--- config.mk ---
export PLATFORM = ihp-sg13g2
export DESIGN_NAME = program_loader_flat
export DESIGN_NICKNAME = d
export VERILOG_FILES = /design/src/rtl/cpu_pkg.sv /design/src/rtl/program_loader_if.sv /design/src/rtl/program_loader_packer.sv /design/src/rtl/program_loader.sv /design/src/flat_wrapper.sv
export SDC_FILE = /design/constraint.sdc
export NUM_CORES = 1
export LEC_CHECK = 0
export ABC_AREA = 1
export BUFFER_PORTS_ARGS = -buffer_cell sg13g2_buf_2
export CAP_MARGIN = 20
export CORE_ASPECT_RATIO = 0.75
export CORE_UTILIZATION = 53
export DETAILED_ROUTE_END_ITERATION = 12
export GPL_TIMING_DRIVEN = 0
export PLACE_DENSITY_LB_ADDON = 0.1
export SLEW_MARGIN = 20
export SYNTH_ARGS = -nofsm -noshare
export SYNTH_HDL_FRONTEND = slang
export SYNTH_SLANG_ARGS = --single-unit
--- constraint.sdc ---
create_clock -name clk -period 1.4 [get_ports clk]
set_clock_uncertainty 0.05 [all_clocks]
set_input_delay 0.14 -clock clk [delete_from_list [all_inputs] [get_ports clk]]
set_output_delay 0.14 -clock clk [all_outputs]
set_load 0.1 [all_outputs]
--- src/rtl/cpu_pkg.sv ---
// Shared stack-CPU definitions: instruction width, opcodes, memory-mapped
// addresses, and the program loader state encoding.
package cpu_pkg;

    localparam int INSTR_W = 12;

    localparam logic [3:0] OP_PUSHC = 4'd0;
    localparam logic [3:0] OP_PUSH  = 4'd1;
    localparam logic [3:0] OP_POP   = 4'd2;
    localparam logic [3:0] OP_JUMP  = 4'd3;
    localparam logic [3:0] OP_ADD   = 4'd6;
    localparam logic [3:0] OP_SUB   = 4'd7;

    localparam logic [7:0] ADDR_X = 8'hF8;
    localparam logic [7:0] ADDR_Y = 8'hFF;

    typedef enum logic [2:0] {
        LD_HDR,
        LD_PAYLOAD,
        LD_CHECK,
        LD_RUN,
        LD_ERR
    } load_state_t;

    // Payload length in bytes for count byte C: ceil(3*(C+1)/2).
    function automatic logic [9:0] payload_bytes(input logic [7:0] count);
        logic [9:0] n;
        n = {2'b00, count} + 10'd1;
        return (n + n + n + 10'd1) >> 1;
    endfunction

endpackage

--- src/rtl/program_loader_if.sv ---
// Byte stream in, instruction memory write port out. The loader is the
// slave on the stream and drives the memory write side.
interface program_loader_if #(parameter int ADDR_W = 8);

    logic [7:0]                  in_data;
    logic                        in_valid;
    logic                        in_ready;
    logic                        imem_we;
    logic [ADDR_W-1:0]           imem_addr;
    logic [cpu_pkg::INSTR_W-1:0] imem_wdata;

    modport master (
        output in_data, in_valid,
        input  in_ready, imem_we, imem_addr, imem_wdata
    );

    modport slave (
        input  in_data, in_valid,
        output in_ready, imem_we, imem_addr, imem_wdata
    );

endinterface

--- src/rtl/program_loader_packer.sv ---
// byte_packer: unpacks groups of three bytes into two 12-bit words, emitting
// a registered word with a one-cycle valid strobe.
module byte_packer
    import cpu_pkg::*;
(
    input  logic               clk,
    input  logic               reset,
    input  logic [7:0]         byte_data,
    input  logic               byte_valid,
    output logic [INSTR_W-1:0] word,
    output logic               word_valid
);

    logic [1:0] phase;
    logic [7:0] b0;
    logic [3:0] b1_lo;

    always_ff @(posedge clk) begin
        if (reset) begin
            phase      <= 2'd0;
            b0         <= 8'd0;
            b1_lo      <= 4'd0;
            word       <= '0;
            word_valid <= 1'b0;
        end else begin
            word_valid <= 1'b0;
            if (byte_valid) begin
                case (phase)
                    2'd0: begin
                        b0    <= byte_data;
                        phase <= 2'd1;
                    end
                    2'd1: begin
                        word       <= {b0, byte_data[7:4]};
                        word_valid <= 1'b1;
                        b1_lo      <= byte_data[3:0];
                        phase      <= 2'd2;
                    end
                    2'd2: begin
                        word       <= {b1_lo, byte_data};
                        word_valid <= 1'b1;
                        phase      <= 2'd0;
                    end
                    default: phase <= 2'd0;
                endcase
            end
        end
    end

endmodule

--- src/rtl/program_loader.sv ---
// Loads a header/payload[/checksum] byte stream into instruction memory and
// holds the CPU in reset until done. Checksum byte enabled by PROGRAM_LOADER_CHECKSUM_EN.
module program_loader
    import cpu_pkg::*;
#(
    parameter int ADDR_W = 8
) (
    input  logic             clk,
    input  logic             reset,
    program_loader_if.slave  bus,
    output logic             cpu_reset,
    output logic             done,
    output logic             error
);

    localparam logic [31:0] DEPTH = 32'(1) << ADDR_W;

    load_state_t        state, state_next;
    logic               accept;
    logic               last_byte;
    logic [9:0]         nbytes;
    logic [9:0]         byte_cnt;
    logic [ADDR_W-1:0]  wa;
    logic               pk_valid;
    logic [INSTR_W-1:0] pk_word;

`ifdef PROGRAM_LOADER_CHECKSUM_EN
    logic [7:0] sum;
    logic       sum_ok;
    assign sum_ok = (8'(sum + bus.in_data) == 8'd0);
`endif

    assign bus.in_ready = (state == LD_HDR) || (state == LD_PAYLOAD) || (state == LD_CHECK);
    assign accept       = bus.in_valid && bus.in_ready;
    assign last_byte    = (byte_cnt == nbytes - 10'd1);

    always_comb begin
        state_next = state;
        case (state)
            LD_HDR:
                if (accept)
                    state_next = (32'(bus.in_data) >= DEPTH) ? LD_ERR : LD_PAYLOAD;
            LD_PAYLOAD:
                if (accept && last_byte)
`ifdef PROGRAM_LOADER_CHECKSUM_EN
                    state_next = LD_CHECK;
`else
                    state_next = LD_RUN;
`endif
`ifdef PROGRAM_LOADER_CHECKSUM_EN
            LD_CHECK:
                if (accept)
                    state_next = sum_ok ? LD_RUN : LD_ERR;
`endif
            LD_RUN:  state_next = LD_RUN;
            LD_ERR:  state_next = LD_ERR;
            default: state_next = LD_HDR;
        endcase
    end

    // Status outputs follow the state register, so done trails the last
    // write pulse by at least one cycle.
    always_ff @(posedge clk) begin
        if (reset) begin
            state     <= LD_HDR;
            nbytes    <= 10'd0;
            byte_cnt  <= 10'd0;
            wa        <= '0;
            cpu_reset <= 1'b1;
            done      <= 1'b0;
            error     <= 1'b0;
        end else begin
            state     <= state_next;
            cpu_reset <= (state != LD_RUN);
            done      <= (state == LD_RUN);
            error     <= (state == LD_ERR);
            if (accept && state == LD_HDR)
                nbytes <= payload_bytes(bus.in_data);
            if (accept && state == LD_PAYLOAD)
                byte_cnt <= byte_cnt + 10'd1;
            if (pk_valid)
                wa <= wa + 1'b1;
        end
    end

`ifdef PROGRAM_LOADER_CHECKSUM_EN
    always_ff @(posedge clk) begin
        if (reset)
            sum <= 8'd0;
        else if (accept && state == LD_HDR)
            sum <= bus.in_data;
        else if (accept && state == LD_PAYLOAD)
            sum <= 8'(sum + bus.in_data);
    end
`endif

    byte_packer u_packer (
        .clk        (clk),
        .reset      (reset),
        .byte_data  (bus.in_data),
        .byte_valid (accept && state == LD_PAYLOAD),
        .word       (pk_word),
        .word_valid (pk_valid)
    );

    assign bus.imem_we    = pk_valid;
    assign bus.imem_wdata = pk_word;
    assign bus.imem_addr  = wa;

endmodule
--- src/flat_wrapper.sv ---
// flat-port wrapper written by rule: the top's interface ports become plain ports
module program_loader_flat import cpu_pkg::*;
#(
    parameter int ADDR_W = 8
)
  (clk, reset, cpu_reset, done, error, bus_in_data, bus_in_valid, bus_in_ready, bus_imem_we, bus_imem_addr, bus_imem_wdata);
  program_loader_if #(.ADDR_W(ADDR_W)) bus_i ();
  input  logic clk;
  input  logic reset;
  output logic cpu_reset;
  output logic done;
  output logic error;
  input wire logic [$bits(bus_i.in_data)-1:0] bus_in_data;
  input wire logic [$bits(bus_i.in_valid)-1:0] bus_in_valid;
  output wire logic [$bits(bus_i.in_ready)-1:0] bus_in_ready;
  output wire logic [$bits(bus_i.imem_we)-1:0] bus_imem_we;
  output wire logic [$bits(bus_i.imem_addr)-1:0] bus_imem_addr;
  output wire logic [$bits(bus_i.imem_wdata)-1:0] bus_imem_wdata;
  assign bus_i.in_data = bus_in_data;
  assign bus_i.in_valid = bus_in_valid;
  assign bus_in_ready = bus_i.in_ready;
  assign bus_imem_we = bus_i.imem_we;
  assign bus_imem_addr = bus_i.imem_addr;
  assign bus_imem_wdata = bus_i.imem_wdata;
  program_loader #(.ADDR_W(ADDR_W)) u_core (.clk(clk), .reset(reset), .bus(bus_i), .cpu_reset(cpu_reset), .done(done), .error(error));
endmodule
# After elaboration in Yosys (flattened, before gate mapping)

Cells that the tools add are included.
Widths: inputs -> output; s select.

Logic and storage cells: 51
Flip-flop bits (word level): 60
Output and inout bits: 25
Input bits: 11

Bitwise operators: 1
Equality and inequality tests: 10
Add/sub/neg operators: 7
Reductions and logical operators: 15
Mux-type cells: 6

Operators with widths:

| operator              | number |
|---|---|
| $pmux 12 s2           | 1 |
| $add 10x1->10 const B | 2 |
| $add 10x10->10        | 2 |
| $pmux 3 s4            | 1 |
| $eq 10x10->1          | 1 |
| $sub 9x1->10 const B  | 1 |
| $add 8x1->9 const B   | 1 |
| $add 8x1->8 const B   | 1 |
| $reduce_and 2->1      | 4 |
| $eq 3x2->1 const B    | 2 |
| $mux 3                | 2 |
| $logic_and 1x1->1     | 4 |
| $pmux 2 s2            | 1 |
| $reduce_or 2->1       | 2 |
| $eq 3x1->1 const B    | 1 |
| $eq 3x3->1 const B    | 1 |
| $logic_not 3->1       | 1 |
| $ne 3x2->1 const B    | 1 |
| $eq 2x1->1 const B    | 1 |
| $eq 2x2->1 const B    | 1 |
| $logic_not 2->1       | 1 |
| $logic_or 1x1->1      | 2 |
| $ne 2x1->1 const B    | 1 |
| $ne 2x2->1 const B    | 1 |
| other kinds (3)       | 3 |

# Logic depth before layout (Yosys ltp)

Gate-level depths: netlist of run 1.

Word-level depth: 7
Gate-level depth with buffers: 17

# Hierarchy

A second synthesis of run 1 with hierarchy kept.

Cells, all modules: 427
Area, all modules: 6092.8 sq um

By module, submodules not included:

| module         | times used | cells each | area an instance (sq um) |
|---|---|---|---|
| program_loader | 1          | 243        | 3500.0 |
| byte_packer    | 1          | 184        | 2592.8 |

# Worst setup path before layout of run 1

No wires, ideal clock.

Path type: flip-flop to flip-flop
Start point: register u_core.state[1]
End point: register u_core.state[1]
Setup time: 0.124 ns
Path slack: -0.317 ns
Stages on the path, launching flop included: 7
Arrival time: 1.543 ns
Data required time: 1.226 ns
Cells stage by stage: dfrbpq_1 > a21oi_1 > nand4_1 > nor4_1 > and3_1 > nand4_1 > a21oi_1

Word-level cells in the longest chain between the ends: 7

Ends and longest elaborated chain:

| item                                                 | RTL line             | source |
|---|---|---|
| start: declaration                                   | program_loader.sv:18 | `load_state_t state, state_next;` |
| start signal: assignment                             | program_loader.sv:73 | `state <= state_next;` |
| $eq 3x1->1 / $logic_not 3->1 (equally long branches) | program_loader.sv:33 | `assign bus.in_ready = (state == LD_HDR) \|\| (state == LD_PAYLOAD) \|\| (state == LD_CHECK);` |
| $logic_or 1x1->1                                     | program_loader.sv:33 |  |
| $logic_or 1x1->1 (*)                                 | program_loader.sv:33 |  |
| via bus_in_ready                                     | flat_wrapper.sv:15   | `output wire logic [$bits(bus_i.in_ready)-1:0] bus_in_ready;` |
| $logic_and 1x1->1 (*)                                | program_loader.sv:34 | `assign accept = bus.in_valid && bus.in_ready;` |
| $logic_and 1x1->1                                    | program_loader.sv:44 | `if (accept && last_byte)` |
| $ne 2x2->1 (no source line)                          | -                    |  |
| $reduce_and 2->1 (no source line) (*)                | -                    |  |

Mark *: on every way through the listed nets, which the timed path passes. The rest lies on a longest branch.
A chain may end at the register's enable or synchronous reset.

# Worst setup path in the final report of run 1

Start point: register u_core.state[0]
End point: register u_core.byte_cnt[9]

Word-level cells in the longest chain between the ends: 5

Ends and longest elaborated chain:

| item                                                 | RTL line                                   | source |
|---|---|---|
| $eq 3x1->1 / $logic_not 3->1 (equally long branches) | program_loader.sv:33, program_loader.sv:79 |  |
| $logic_or 1x1->1 (2 in a row)                        | program_loader.sv:33                       |  |
| $logic_and 1x1->1                                    | program_loader.sv:34                       |  |
| $logic_and 1x1->1 (*)                                | program_loader.sv:79                       | `if (accept && state == LD_PAYLOAD)` |
| end signal: assignment                               | program_loader.sv:80                       | `byte_cnt <= byte_cnt + 10'd1;` |
| end: declaration                                     | program_loader.sv:22                       | `logic [9:0] byte_cnt;` |

Every way passes the cells marked *; elsewhere a longest branch is shown, timed or not.

==> reports/results.ini, run 1 <==
[run_status]
status=complete, but fails checks
failed_checks=fanout limit, setup timing

[min_path]
min_path_type=input port to flop

[clocking]
cts-root-buf=buf_4
htree_levels=4
cts_inserted_buffers=17
cts_tree=done
clock_latency_ns=0.34
clk_pin_slew_worst_paths_ns=0.03
cts_buffer_depth=2
clock_sinks=60

[worst_setup_path]
cp.arrival_ns=1.66
cp_max_fo=4
endpoint=u_core.byte_cnt[9]$_SDFFE_PP0P_
slowest_stage=dfrbpq_2
crit_family=simple AND/OR/NAND/NOR gates
r2r-end=u_core.byte_cnt[9]$_SDFFE_PP0P_
startpoint_type=flop
r2r_slack_ns=-0.09
r2r_cells=18
path_class=flop to flop
crit_start=u_core.state[0]$_SDFFE_PP0P_
crit_chain=inv_4 > nor2_2 > inv_2 > nor2_2 > buf_2 > nand2_2 > nor2_2 > nand2_2 > inv_2 > nand2_2 > nor2_2 > nand2_2 > nor2b_2 > nand2_2 > nor2_2 > nand2_2 > o21ai_1 > a21oi_1
cpPeakStageDelay_ns=0.20
crit_path_frequent_cell=nand2_2
crit_cells=18
crit_path_end_kind=flop
reg2reg_from=u_core.state[0]$_SDFFE_PP0P_
cp.required_ns=1.57
cp_num_buf_inv=4

[cells_and_area]
drive_above_1_share=0.204
area_delta_synth_final_pct=35.4
insertedDiodeCount=0
fill_cells=471
nets=574
stdcell_count=574
final_cell_mix=71 x buf_1, 60 x tiehi, 56 x a21oi_1
final_common_cell=buf_1
fin_area_um2=7740
utilization=0.745

[synthesis]
synth_area_um2=5720
yosysSeqAreaShare=0.514
avgSynthCellArea_um2=15.0
syn_inst=381
synth.yosys.warnings=1
synth_cell_type_count=27
ys_ff_latch=60

[power_and_ir_drop]
irDropWorstVdd_mv=13.5
cellPowerDensity_nw_per_um2=559
p_leak_uw=0.215

[floorplan]
die_w_um=155
core_area_um2=10400
io_pins=36
placementRows=23
n_tap_cell=0
die_y_um=125
start_util=0.550
design.die.area_um2=19400

[place]
dp_slack_ns=-0.344
dp_hpwl_um=7780
placed_cell_area_um2=6550
port_buffers=32
gp_congestion=0.463
dp_cells=484

[detailed_routing]
avgViaCountPerCell=5.15
drc_errors=0
antenna_left=0
wl_per_cell_um=20.2
dr_total_vias=2956
wl_um=11600
drt-initial-drc-count=148
dr.pass1.iters=4

[timing]
worst_slew_pin_slew_ns=0.273
setup_viol=16
drv_fanout=1
report.final.slew_viol_count=0
relSlewSlack=0.891
fin_crit_sh=1.06
hold_viol_final=0
setup-tns-final_ns=-0.543
clock.fmax_mhz=671
finalCriticalPeriod_ns=1.49
rsz0062_at_grt=true
worst_slack_ns=-0.0895

[grt]
antenna_found_initial=0
grt.total_usage=0.0835
grt_overflow=0
grt_max_degree=17
grt_pass1_wl_um=18400
grt_pass1_vias=2988

[flow_run]
cap_violations=0

==> state kept, by name, indices dropped and copies added (netlist names) <==
signal,count
u_core.nbytes,9
u_core.u_packer.phase,2
u_core.state,3
u_core.u_packer.word,12
u_core.u_packer.b1_lo,4
u_core.byte_cnt,10
u_core.bus.imem_addr,8
u_core.u_packer.word_valid,1
u_core.error,1
u_core.done,1
u_core.cpu_reset,1
u_core.u_packer.b0,8
==> stage by stage <==
stage	total power, uW	hold WS (ns)
after detailed placement	2780	0.232
after global routing	4490	0.00313
after floorplan	2690	0.219
after CTS	4310	0.00794
final	4330	0.0127
after global placement	2760	0.226
==> cell type report <==
cell class                 instances  area (um2)  share of cell area
clock buffer                      26         457              0.0591
sequential                        60        2950               0.381
multi-input combinational        256        2440               0.315
clock inverter                     4        21.8             0.00281
tie                               60         435              0.0563
timing repair buffer             104         971               0.125
buffer                            15         169              0.0218
inverter                          49         294              0.0380
==> layer usage <==
layer,up-vias,GRT usage,wire length [um]
Metal1,1609,-,-
Metal2,1289,0.209,6240
Metal3,58,0.134,5020
Metal4,0,0,327
Metal5,-,0,0
==> worst min path at each step <==
stage                                         startpoint                              endpoint  slack [ns]  depth (start not counted)
global placement    u_core.bus.imem_addr[7]$_SDFFE_PP0P_  u_core.bus.imem_addr[7]$_SDFFE_PP0P_        0.23                          1
finish                                    bus_in_data[0]  u_core.u_packer.word[0]$_SDFFE_PP0P_        0.01                          3
floorplan             u_core.u_packer.b0[0]$_SDFFE_PP0P_    u_core.u_packer.b0[0]$_SDFFE_PP0P_        0.22                          2
global route                              bus_in_data[0]  u_core.u_packer.word[0]$_SDFFE_PP0P_       0.003                          3
CTS                                       bus_in_data[3]    u_core.u_packer.b0[3]$_SDFFE_PP0P_       0.008                          3
detailed placement  u_core.bus.imem_addr[7]$_SDFFE_PP0P_  u_core.bus.imem_addr[7]$_SDFFE_PP0P_        0.23                          1
==> tightest hold or removal path: stages <==
cell and delay, ns:
buf_8 0.07, a21oi_1 0.09, a21oi_1 0.07
==> logic make-up (layout without fill, tap and decap cells) <==
kind of cell	count (synthesis)	count (layout)	synth area share
AOI/OAI and AO/OA	102	102	0.163
xor gates and xnor gates	21	21	0.0533
buffers and inverters	64	198	0.0737
DFF	60	60	0.514
other	1	60	0.00127
and+or+nand+nor	133	133	0.194
==> power breakdown <==
part | switching, uW | internal, uW | total (uW)
clock | 535 | 941 | 1480
combinational | 252 | 180 | 432
sequential | 28.5 | 2390 | 2420
==> Yosys cell counts, drive strengths merged <==
library cell	number	area [um2]
a21oi	60	544
nor2	46	356
nand3b	1	12.7
nand3	9	81.6
nand4	2	21.8
a22oi	1	10.8
tiehi	1	7.26
xnor2	18	261
nand2b	6	54.4
and3	1	12.7
inv	49	278
a21o	2	25.4
nand2	41	319
dfrbpq	60	2940
nor3	23	209
xor2	3	43.5
nor4	1	10.9
nor2b	3	30.8
buf	15	143
o21ai	39	354
==> what timing repair did <==
item / CTS / global route
pin swaps: 11 / 13
setup buffers: 51 / 23
gates resized for setup: 14 / 33
hold endpoints to repair: 8 / 1
endpoints found under the setup margin: 23 / 30
hold buffers: 5 / 1
No activity file was read; power rests on OpenSTA's default activity.
==> run 2: changes to the inputs <==
--- a/config.mk
+++ b/config.mk
@@ -12,8 +12,9 @@
 export CORE_UTILIZATION = 53
 export DETAILED_ROUTE_END_ITERATION = 12
 export GPL_TIMING_DRIVEN = 0
-export PLACE_DENSITY_LB_ADDON = 0.1
+export PLACE_DENSITY_LB_ADDON = 0.15
 export SLEW_MARGIN = 20
 export SYNTH_ARGS = -nofsm -noshare
 export SYNTH_HDL_FRONTEND = slang
+export SYNTH_HIERARCHICAL = 1
 export SYNTH_SLANG_ARGS = --single-unit
==> run 2 against run 1 <==
The flow still finishes with violations (fanout limit, setup timing). Power is 0.42% lower. Final cell count grew 5.2%. Critical path depth down 2. Sequential share of layout area is 0.98 points lower. Non-clock buffer count is 21 lower. Clock power is essentially flat. Global-route usage decreased by 0.86 points. Setup slack gained 0.034 ns. Worst hold slack better by 0.0024 ns. Via count is 3.3% higher. Sequential cell count did not move. Sequential power hardly changed. Largest power group unchanged.
==> reports/results.ini, run 2 <==
[worst_setup_path]
startpoint_type=flop
cpPeakStageDelay_ns=0.19  ; about the same
cp_num_buf_inv=3  ; -1
slowest_stage=dfrbpq_2
cp.arrival_ns=1.60  ; -0.06 ns
path_class=flop to flop
crit_path_end_kind=flop
cp_max_fo=3  ; -1
crit_family=simple AND/OR/NAND/NOR gates
crit_chain=inv_2 > nor2_2 > inv_2 > nor2_2 > nand2_2 > nor2_2 > and2_2 > nand2_2 > nor2b_2 > nand2_2 > nor2b_2 > nand2_2 > nor2b_2 > buf_2 > nor2_2 > nor3_1
cp.required_ns=1.54  ; -0.03 ns

[clocking]
cts_tree=done
cts_inserted_buffers=17  ; unchanged
cts_buffer_depth=2  ; unchanged
htree_levels=4  ; unchanged
cts-root-buf=buf_4
clk_pin_slew_worst_paths_ns=0.03  ; about the same
clock_sinks=60  ; unchanged
clock_latency_ns=0.33  ; about the same

[cells_and_area]
top_register=u_core/u_packer/word
final_common_cell=nand2_1
insertedDiodeCount=0  ; unchanged
nets=602  ; +4.9%
final_cell_mix=77 x nand2_1, 60 x tiehi, 53 x dfrbpq_1
area_delta_synth_final_pct=30.4
top_regs=u_core/u_packer/word (12), u_core/byte_cnt (10), u_core/nbytes (9)
drive_above_1_share=0.233  ; +0.0296
largest_reg_flops=12  ; unchanged

[grt]
grt.total_usage=0.0749  ; -0.00864
grt_overflow=0  ; unchanged
grt_pass1_vias=3105  ; +3.9%
grt_max_degree=17  ; unchanged
antenna_found_initial=0  ; unchanged
grt_pass1_wl_um=17300  ; -5.9%

[place]
port_buffers=35  ; +9.4%
dp_slack_ns=-0.189  ; +0.155 ns
dp_hpwl_um=7820  ; +0.50%
gp_congestion=0.470  ; +1.4%

[synthesis]
synth_area_um2=6090  ; +6.6%
avgSynthCellArea_um2=14.3  ; -4.9%
ys.flop_type=dfrbpq_1
synth_cell_type_count=28  ; +3.7%
syn_inst=427  ; +12%
ys_ff_latch=60  ; unchanged
synth_largest_area_cell=dfrbpq_1
yosysSeqAreaShare=0.482  ; -0.0319
ys_top_cells_by_count=81 x nand2_1, 60 x dfrbpq_1, 52 x nor2_1
synth.yosys.warnings=5  ; +4
netlist.area_leader.share=0.482  ; -0.0319
synth_area_leaders=dfrbpq_1 48%, nand2_1 9.6%, nor2_1 6.2%, nor3_1 4.3%, inv_1 4.2%
yosysMostFrequentCell=nand2_1

[detailed_routing]
dr_total_vias=3054  ; +3.3%
wl_per_cell_um=18.3  ; -9.2%
avgViaCountPerCell=5.06  ; -1.8%
drc_errors=0  ; unchanged
drt-initial-drc-count=256  ; +73%
dr.pass1.iters=4  ; unchanged
wl_um=11100  ; -4.4%
antenna_left=0  ; unchanged

[timing]
setup_viol=2  ; -14
report.final.slew_viol_count=0  ; unchanged
relSlewSlack=0.907  ; +0.0161
worst_slew_pin_slew_ns=0.233  ; -0.0404 ns
hold_viol_final=0  ; unchanged
fin_crit_sh=1.04  ; -0.0240
rsz0062_at_grt=true
finalCriticalPeriod_ns=1.46  ; -0.0335 ns
clock.fmax_mhz=687  ; +2.3%
drv_fanout=1  ; unchanged
worst_slack_ns=-0.0560  ; +0.0335 ns

[floorplan]
start_util=0.544  ; -0.00560
placementRows=24  ; +4.3%
io_pins=36  ; unchanged
design.die.area_um2=20300  ; +4.9%
core_area_um2=11200  ; +7.7%
die_w_um=159  ; +2.5%
n_tap_cell=0  ; unchanged
die_y_um=128  ; +2.3%

[run_status]
failed_checks=fanout limit, setup timing
status=complete, but fails checks

[power_and_ir_drop]
cellPowerDensity_nw_per_um2=542  ; -3.0%
p_total_uw=4310  ; -0.42%
p_leak_uw=0.248  ; +15%
irDropWorstVdd_mv=18.3  ; +36%

[flow_run]
cap_violations=0  ; unchanged

[min_path]
min_path_type=input port to flop

-- run 2: cell types whose count changed in the layout (fill, tap and decap cells not counted), moves of 10 or more --
cell     previous run  this run
buf_1              71        51
nor3_1             18        29
nand3_1             9        24
o21ai_1            39        15
nor2_1             37        47
a21oi_1            56        22
nand2_1            32        77
nor2_2              9        26
-- run 2: cell families (layout without fill, tap and decap cells) --
logic type             Yosys count  count (layout)  synth area share
AO/OA/AOI/OAI                   44              44            0.0703
XOR/XNOR                        21              21            0.0500
buffers and inverters           65             184            0.0679
flip-flops                      60              60             0.482
other                            2              60           0.00238
AND/OR/NAND/NOR                235             235             0.327
-- run 2: final timing paths --
check | from | to | slack [ns] | depth (start not counted)
hold reg to reg | u_core/u_packer/b1_lo[0]$_SDFFE_PP0P_ | u_core/u_packer/b1_lo[0]$_SDFFE_PP0P_ | 0.24 | 2
setup / recovery | u_core/state[0]$_SDFFE_PP0P_ | u_core/byte_cnt[8]$_SDFFE_PP0P_ | -0.06 | 16
setup reg to reg | u_core/state[0]$_SDFFE_PP0P_ | u_core/byte_cnt[8]$_SDFFE_PP0P_ | -0.06 | 16
hold / removal | bus_in_data[4] | u_core/u_packer/b0[4]$_SDFFE_PP0P_ | 0.02 | 3
-- run 2: layer usage --
| metal | global-route usage | vias to the layer above | share of wire | wire [um] |
|---|---|---|---|---|
| Metal5 | 0 | - | 0 | 0 |
| Metal4 | 0 | 0 | 0.037 | 405 |
| Metal3 | 0.121 | 70 | 0.44 | 4890 |
| Metal2 | 0.188 | 1308 | 0.52 | 5780 |
| Metal1 | - | 1676 | - | - |
-- run 2: layout make-up --
class	instances	area, um2
fill	552	3250
tie	60	435
buffer	11	118
clock buffer	28	472
inverter	54	321
sequential	60	2950
timing repair buffer	87	860
multi-input combinational	300	2760
clock inverter	4	21.8
-- run 2: power by group --
part           switching (uW)  internal (uW)  total, uW
combinational             253            164        417
sequential               26.6           2390       2420
clock                     516            956       1470
-- run 2: worst reg2reg max path: cells and delay by family, from the launching register on --
| family | cells | stage delay (ns) |
|---|---|---|
| buffers and inverters | 3 | 0.17 |
| flip-flops | 1 | 0.19 |
| AND/OR/NAND/NOR | 13 | 0.92 |
-- run 2: repair_timing --
action / 4_1_cts / 5_1_grt
gates resized for setup: 7 / 26
endpoints found under the setup margin: 25 / 33
setup buffers: 10 / 21
hold buffers: 8 / 0
endpoints found under the hold margin: 7 / 0
pin swaps: 3 / 13
-- run 2: metrics by stage --
step	instance area, um2	setup TNS, ns	std cells	util	hold slack [ns]
after floorplan	6540	0	485	-	0.149
after global placement	6850	-0.555	520	0.613	0.225
after detailed placement	6960	-2.76	534	0.622	0.229
after CTS	7670	-0.0168	584	0.686	0.00299
after global routing	7940	-1.05	604	0.710	0.00905
final	7940	-0.0987	604	0.710	0.0150
==> run 3: changes to the inputs <==
--- a/config.mk
+++ b/config.mk
@@ -5,14 +5,13 @@
 export SDC_FILE = /design/constraint.sdc
 export NUM_CORES = 1
 export LEC_CHECK = 0
-export ABC_AREA = 1
-export BUFFER_PORTS_ARGS = -buffer_cell sg13g2_buf_2
 export CAP_MARGIN = 20
 export CORE_ASPECT_RATIO = 0.75
-export CORE_UTILIZATION = 53
+export CORE_UTILIZATION = 57
 export DETAILED_ROUTE_END_ITERATION = 12
+export DONT_BUFFER_PORTS = 1
 export GPL_TIMING_DRIVEN = 0
-export PLACE_DENSITY_LB_ADDON = 0.15
+export PLACE_DENSITY_LB_ADDON = 0.3
 export SLEW_MARGIN = 20
 export SYNTH_ARGS = -nofsm -noshare
 export SYNTH_HDL_FRONTEND = slang
==> run 3 against run 2 <==
The run ends with fanout limit unresolved. Clock power is 7% lower. Worst hold slack better by 0.0019 ns. Power is 4.3% lower. Global-route usage is 1.2 points higher. Critical path depth is 7 lower. Via count is 4.5% lower. Sequential cell count stayed put. Synthesized cell count is 11% lower. Non-clock buffer count is 38 lower. First-iteration DRC count is 9.4% higher. Count of clock-buffer cells in the layout is 11 lower. Critical path type unchanged. Critical endpoint is now u_core/u_packer/b0[1]$_SDFFE_PP0P_. Highest routed layer is now Metal5.
==> reports/results.ini, run 3 <==
[min_path]
holdPathStages=3  ; unchanged
min_path_type=input port to flop
worstHoldStart=bus_in_data[6]
hold_path_end=u_core/nbytes[6]$_SDFFE_PP0P_

[flow_run]
cap_violations=0  ; unchanged

[detailed_routing]
wl_per_cell_um=23.9  ; +30%
antenna_left=0  ; unchanged
avgViaCountPerCell=5.87  ; +16%
drc_errors=0  ; unchanged
drt-initial-drc-count=280  ; +9.4%
dr_total_vias=2918  ; -4.5%
dr.pass1.iters=4  ; unchanged
wl_um=11900  ; +7.2%

[clocking]
clock_latency_ns=0.34  ; about the same
cts_inserted_buffers=17  ; unchanged
cts_buffer_depth=2  ; unchanged
clk_pin_slew_worst_paths_ns=0.03  ; about the same
cts-root-buf=buf_4
clock_sinks=60  ; unchanged
htree_levels=4  ; unchanged
cts_tree=done

[cells_and_area]
final_cell_mix=60 x tiehi, 53 x dfrbpq_1, 45 x nor2_1
final_common_cell=tiehi
top_regs=u_core/u_packer/word (12), u_core/byte_cnt (10), u_core/nbytes (9)
top_register=u_core/u_packer/word
utilization=0.717  ; +0.00673
insertedDiodeCount=0  ; unchanged
stdcell_count=497  ; -18%
drive_above_1_share=0.101  ; -0.133
area_delta_synth_final_pct=20.2
nets=506  ; -16%
largest_reg_flops=12  ; unchanged

[worst_setup_path]
crit_path_end_kind=flop
reg2reg_from=u_core/state[2]$_SDFFE_PP0P_
cp.required_ns=1.56  ; +0.02 ns
startpoint_type=flop
r2r_slack_ns=0.06  ; +0.11 ns
cp_max_fo=8  ; +5
path_class=flop to flop
r2r-end=u_core/u_packer/b0[1]$_SDFFE_PP0P_
cp.arrival_ns=1.51  ; -0.09 ns
r2r_cells=9  ; -7

[floorplan]
core_area_um2=10400  ; -6.8%
design.die.area_um2=19500  ; -3.8%
n_tap_cell=0  ; unchanged
io_pins=36  ; unchanged
placementRows=23  ; -4.2%
die_w_um=156  ; -2.0%
die_y_um=125  ; -1.9%
start_util=0.596  ; +0.0518

[synthesis]
synth_area_leaders=dfrbpq_1 47%, nor2_1 5.4%, mux2_1 4.7%, xnor2_1 4.0%, a221oi_1 3.7%
synth_largest_area_cell=dfrbpq_1
synth_cell_type_count=37  ; +32%
netlist.area_leader.share=0.473  ; -0.00984
synth_area_um2=6220  ; +2.1%
ys.flop_type=dfrbpq_1
ys_ff_latch=60  ; unchanged
yosysMostFrequentCell=dfrbpq_1
avgSynthCellArea_um2=16.4  ; +15%
synth.yosys.warnings=5  ; unchanged
syn_inst=380  ; -11%
ys_top_cells_by_count=60 x dfrbpq_1, 46 x nor2_1, 26 x inv_1
yosysSeqAreaShare=0.473  ; -0.00984

[timing]
hold_viol_final=0  ; unchanged
report.final.slew_viol_count=0  ; unchanged
setup_viol=0  ; -2
worst_hold_slack_ns=0.0169  ; +0.00188 ns
setup-tns-final_ns=0  ; +0.0987 ns
relSlewSlack=0.803  ; -0.104
worst_slew_pin_slew_ns=0.493  ; +0.261 ns
clock.fmax_mhz=744  ; +8.3%
finalCriticalPeriod_ns=1.34  ; -0.111 ns
worst_slack_ns=0.0554  ; +0.111 ns
drv_fanout=1  ; unchanged
fin_crit_sh=0.960  ; -0.0795

[grt]
antenna_found_initial=0  ; unchanged
grt.total_usage=0.0865  ; +0.0117
grt_pass1_wl_um=18800  ; +8.2%
grt_pass1_vias=2898  ; -6.7%
grt_overflow=0  ; unchanged
grt_max_degree=17  ; unchanged

[power_and_ir_drop]
power_frac_comb=0.080  ; -0.017
p_switching_uw=729  ; -8.4%
p_leak_uw=0.228  ; -8.1%
swShare=0.177  ; -0.00803
internal-power_uw=3400  ; -3.3%
irDropWorstVdd_mv=7.59  ; -59%
power_frac_clock=0.331  ; -0.011
cellPowerDensity_nw_per_um2=552  ; +1.7%
p_seq_frac=0.588  ; +0.026

[run_status]
status=complete, but fails checks
failed_checks=fanout limit

[place]
port_buffers=0  ; -100%
dp_cells=458  ; -14%
dp_slack_ns=-0.295  ; -0.106 ns
dp_hpwl_um=8490  ; +8.5%
gp_congestion=0.482  ; +2.5%

-- run 3: cell count changes in the layout (fill, tap and decap cells not counted), moves of 15 or more --
cell     previous run  this run
nand2_1            77        23
buf_2              41         6
nor2_2             26         1
nor3_1             29         5
buf_1              51        35
mux2_1              0        16
nor2b_1             2        18
inv_1              45        30
nand2_2            16         1
-- run 3: cell type report --
class / instances / area [um2]
sequential: 60 / 2950
clock buffer: 17 / 392
timing repair buffer: 39 / 403
clock inverter: 4 / 21.8
inverter: 26 / 142
buffer: 21 / 236
fill: 480 / 2960
tie: 60 / 435
multi-input combinational: 270 / 2890
-- run 3: worst max-delay path by stage --
stage                                                startpoint                                   end  slack, ns  cells after the start
after CTS                          u_core/state[1]$_SDFFE_PP0P_    u_core/u_packer/b0[1]$_SDFFE_PP0P_      0.004                      9
after global placement    u_core/u_packer/word_valid$_SDFF_PP0_  u_core/bus.imem_addr[7]$_SDFFE_PP0P_      -0.03                      5
final                              u_core/state[2]$_SDFFE_PP0P_    u_core/u_packer/b0[1]$_SDFFE_PP0P_       0.06                      9
after detailed placement           u_core/state[2]$_SDFFE_PP0P_    u_core/u_packer/b0[1]$_SDFFE_PP0P_      -0.29                      9
after global routing               u_core/state[2]$_SDFFE_PP0P_    u_core/u_packer/b0[1]$_SDFFE_PP0P_     -0.002                      8
after floorplan           u_core/u_packer/word_valid$_SDFF_PP0_  u_core/bus.imem_addr[7]$_SDFFE_PP0P_       0.05                      5
-- run 3: what timing repair did --
item / CTS / global route
hold endpoints to repair: 25 / 0
setup buffers: 3 / 6
gates resized for setup: 11 / 8
setup endpoints to repair: 26 / 28
pin swaps: 2 / 7
hold buffers: 10 / 0
-- run 3: per-stage QoR --
step,instance area [um2],total power (uW)
floorplan,6640,2670
detailed placement,6790,2740
finish,7480,4130
global placement,6640,2710
global route,7480,4270
CTS,7410,4150
-- run 3: power groups by stage --
stage	sequential, uW	combinational [uW]	clock, uW
6_report	2430	332	1370
3_3_place_gp	2450	268	0
4_1_cts	2430	319	1400
5_1_grt	2430	366	1480
3_5_place_dp	2450	288	0
2_1_floorplan	2440	228	0
-- run 3: worst max-delay path, cell delays in order (launching register included) --
cell and delay, ns:
dfrbpq_2 0.22, nand2b_1 0.13, nor2_2 0.10, buf_8 0.09, buf_4 0.10, nand2b_1 0.06
buf_1 0.07, buf_1 0.16, o21ai_1 0.15, a21oi_2 0.08
-- run 3: logic make-up after synthesis --
kind of cell | synth area share
xor+xnor | 0.0677
other cells | 0.00233
mux | 0.0499
simple gates | 0.237
flops | 0.473
buf+inv | 0.0621
compound gates | 0.109
-- run 3: per-layer routing --
metal / track usage / vias to the layer above / wire, um / part of all wire
Metal1: - / 1521 / - / -
Metal2: 0.207 / 1289 / 5690 / 0.48
Metal3: 0.143 / 104 / 5510 / 0.46
Metal4: 0.00421 / 4 / 649 / 0.055
Metal5: 0 / - / 23 / 0.0019
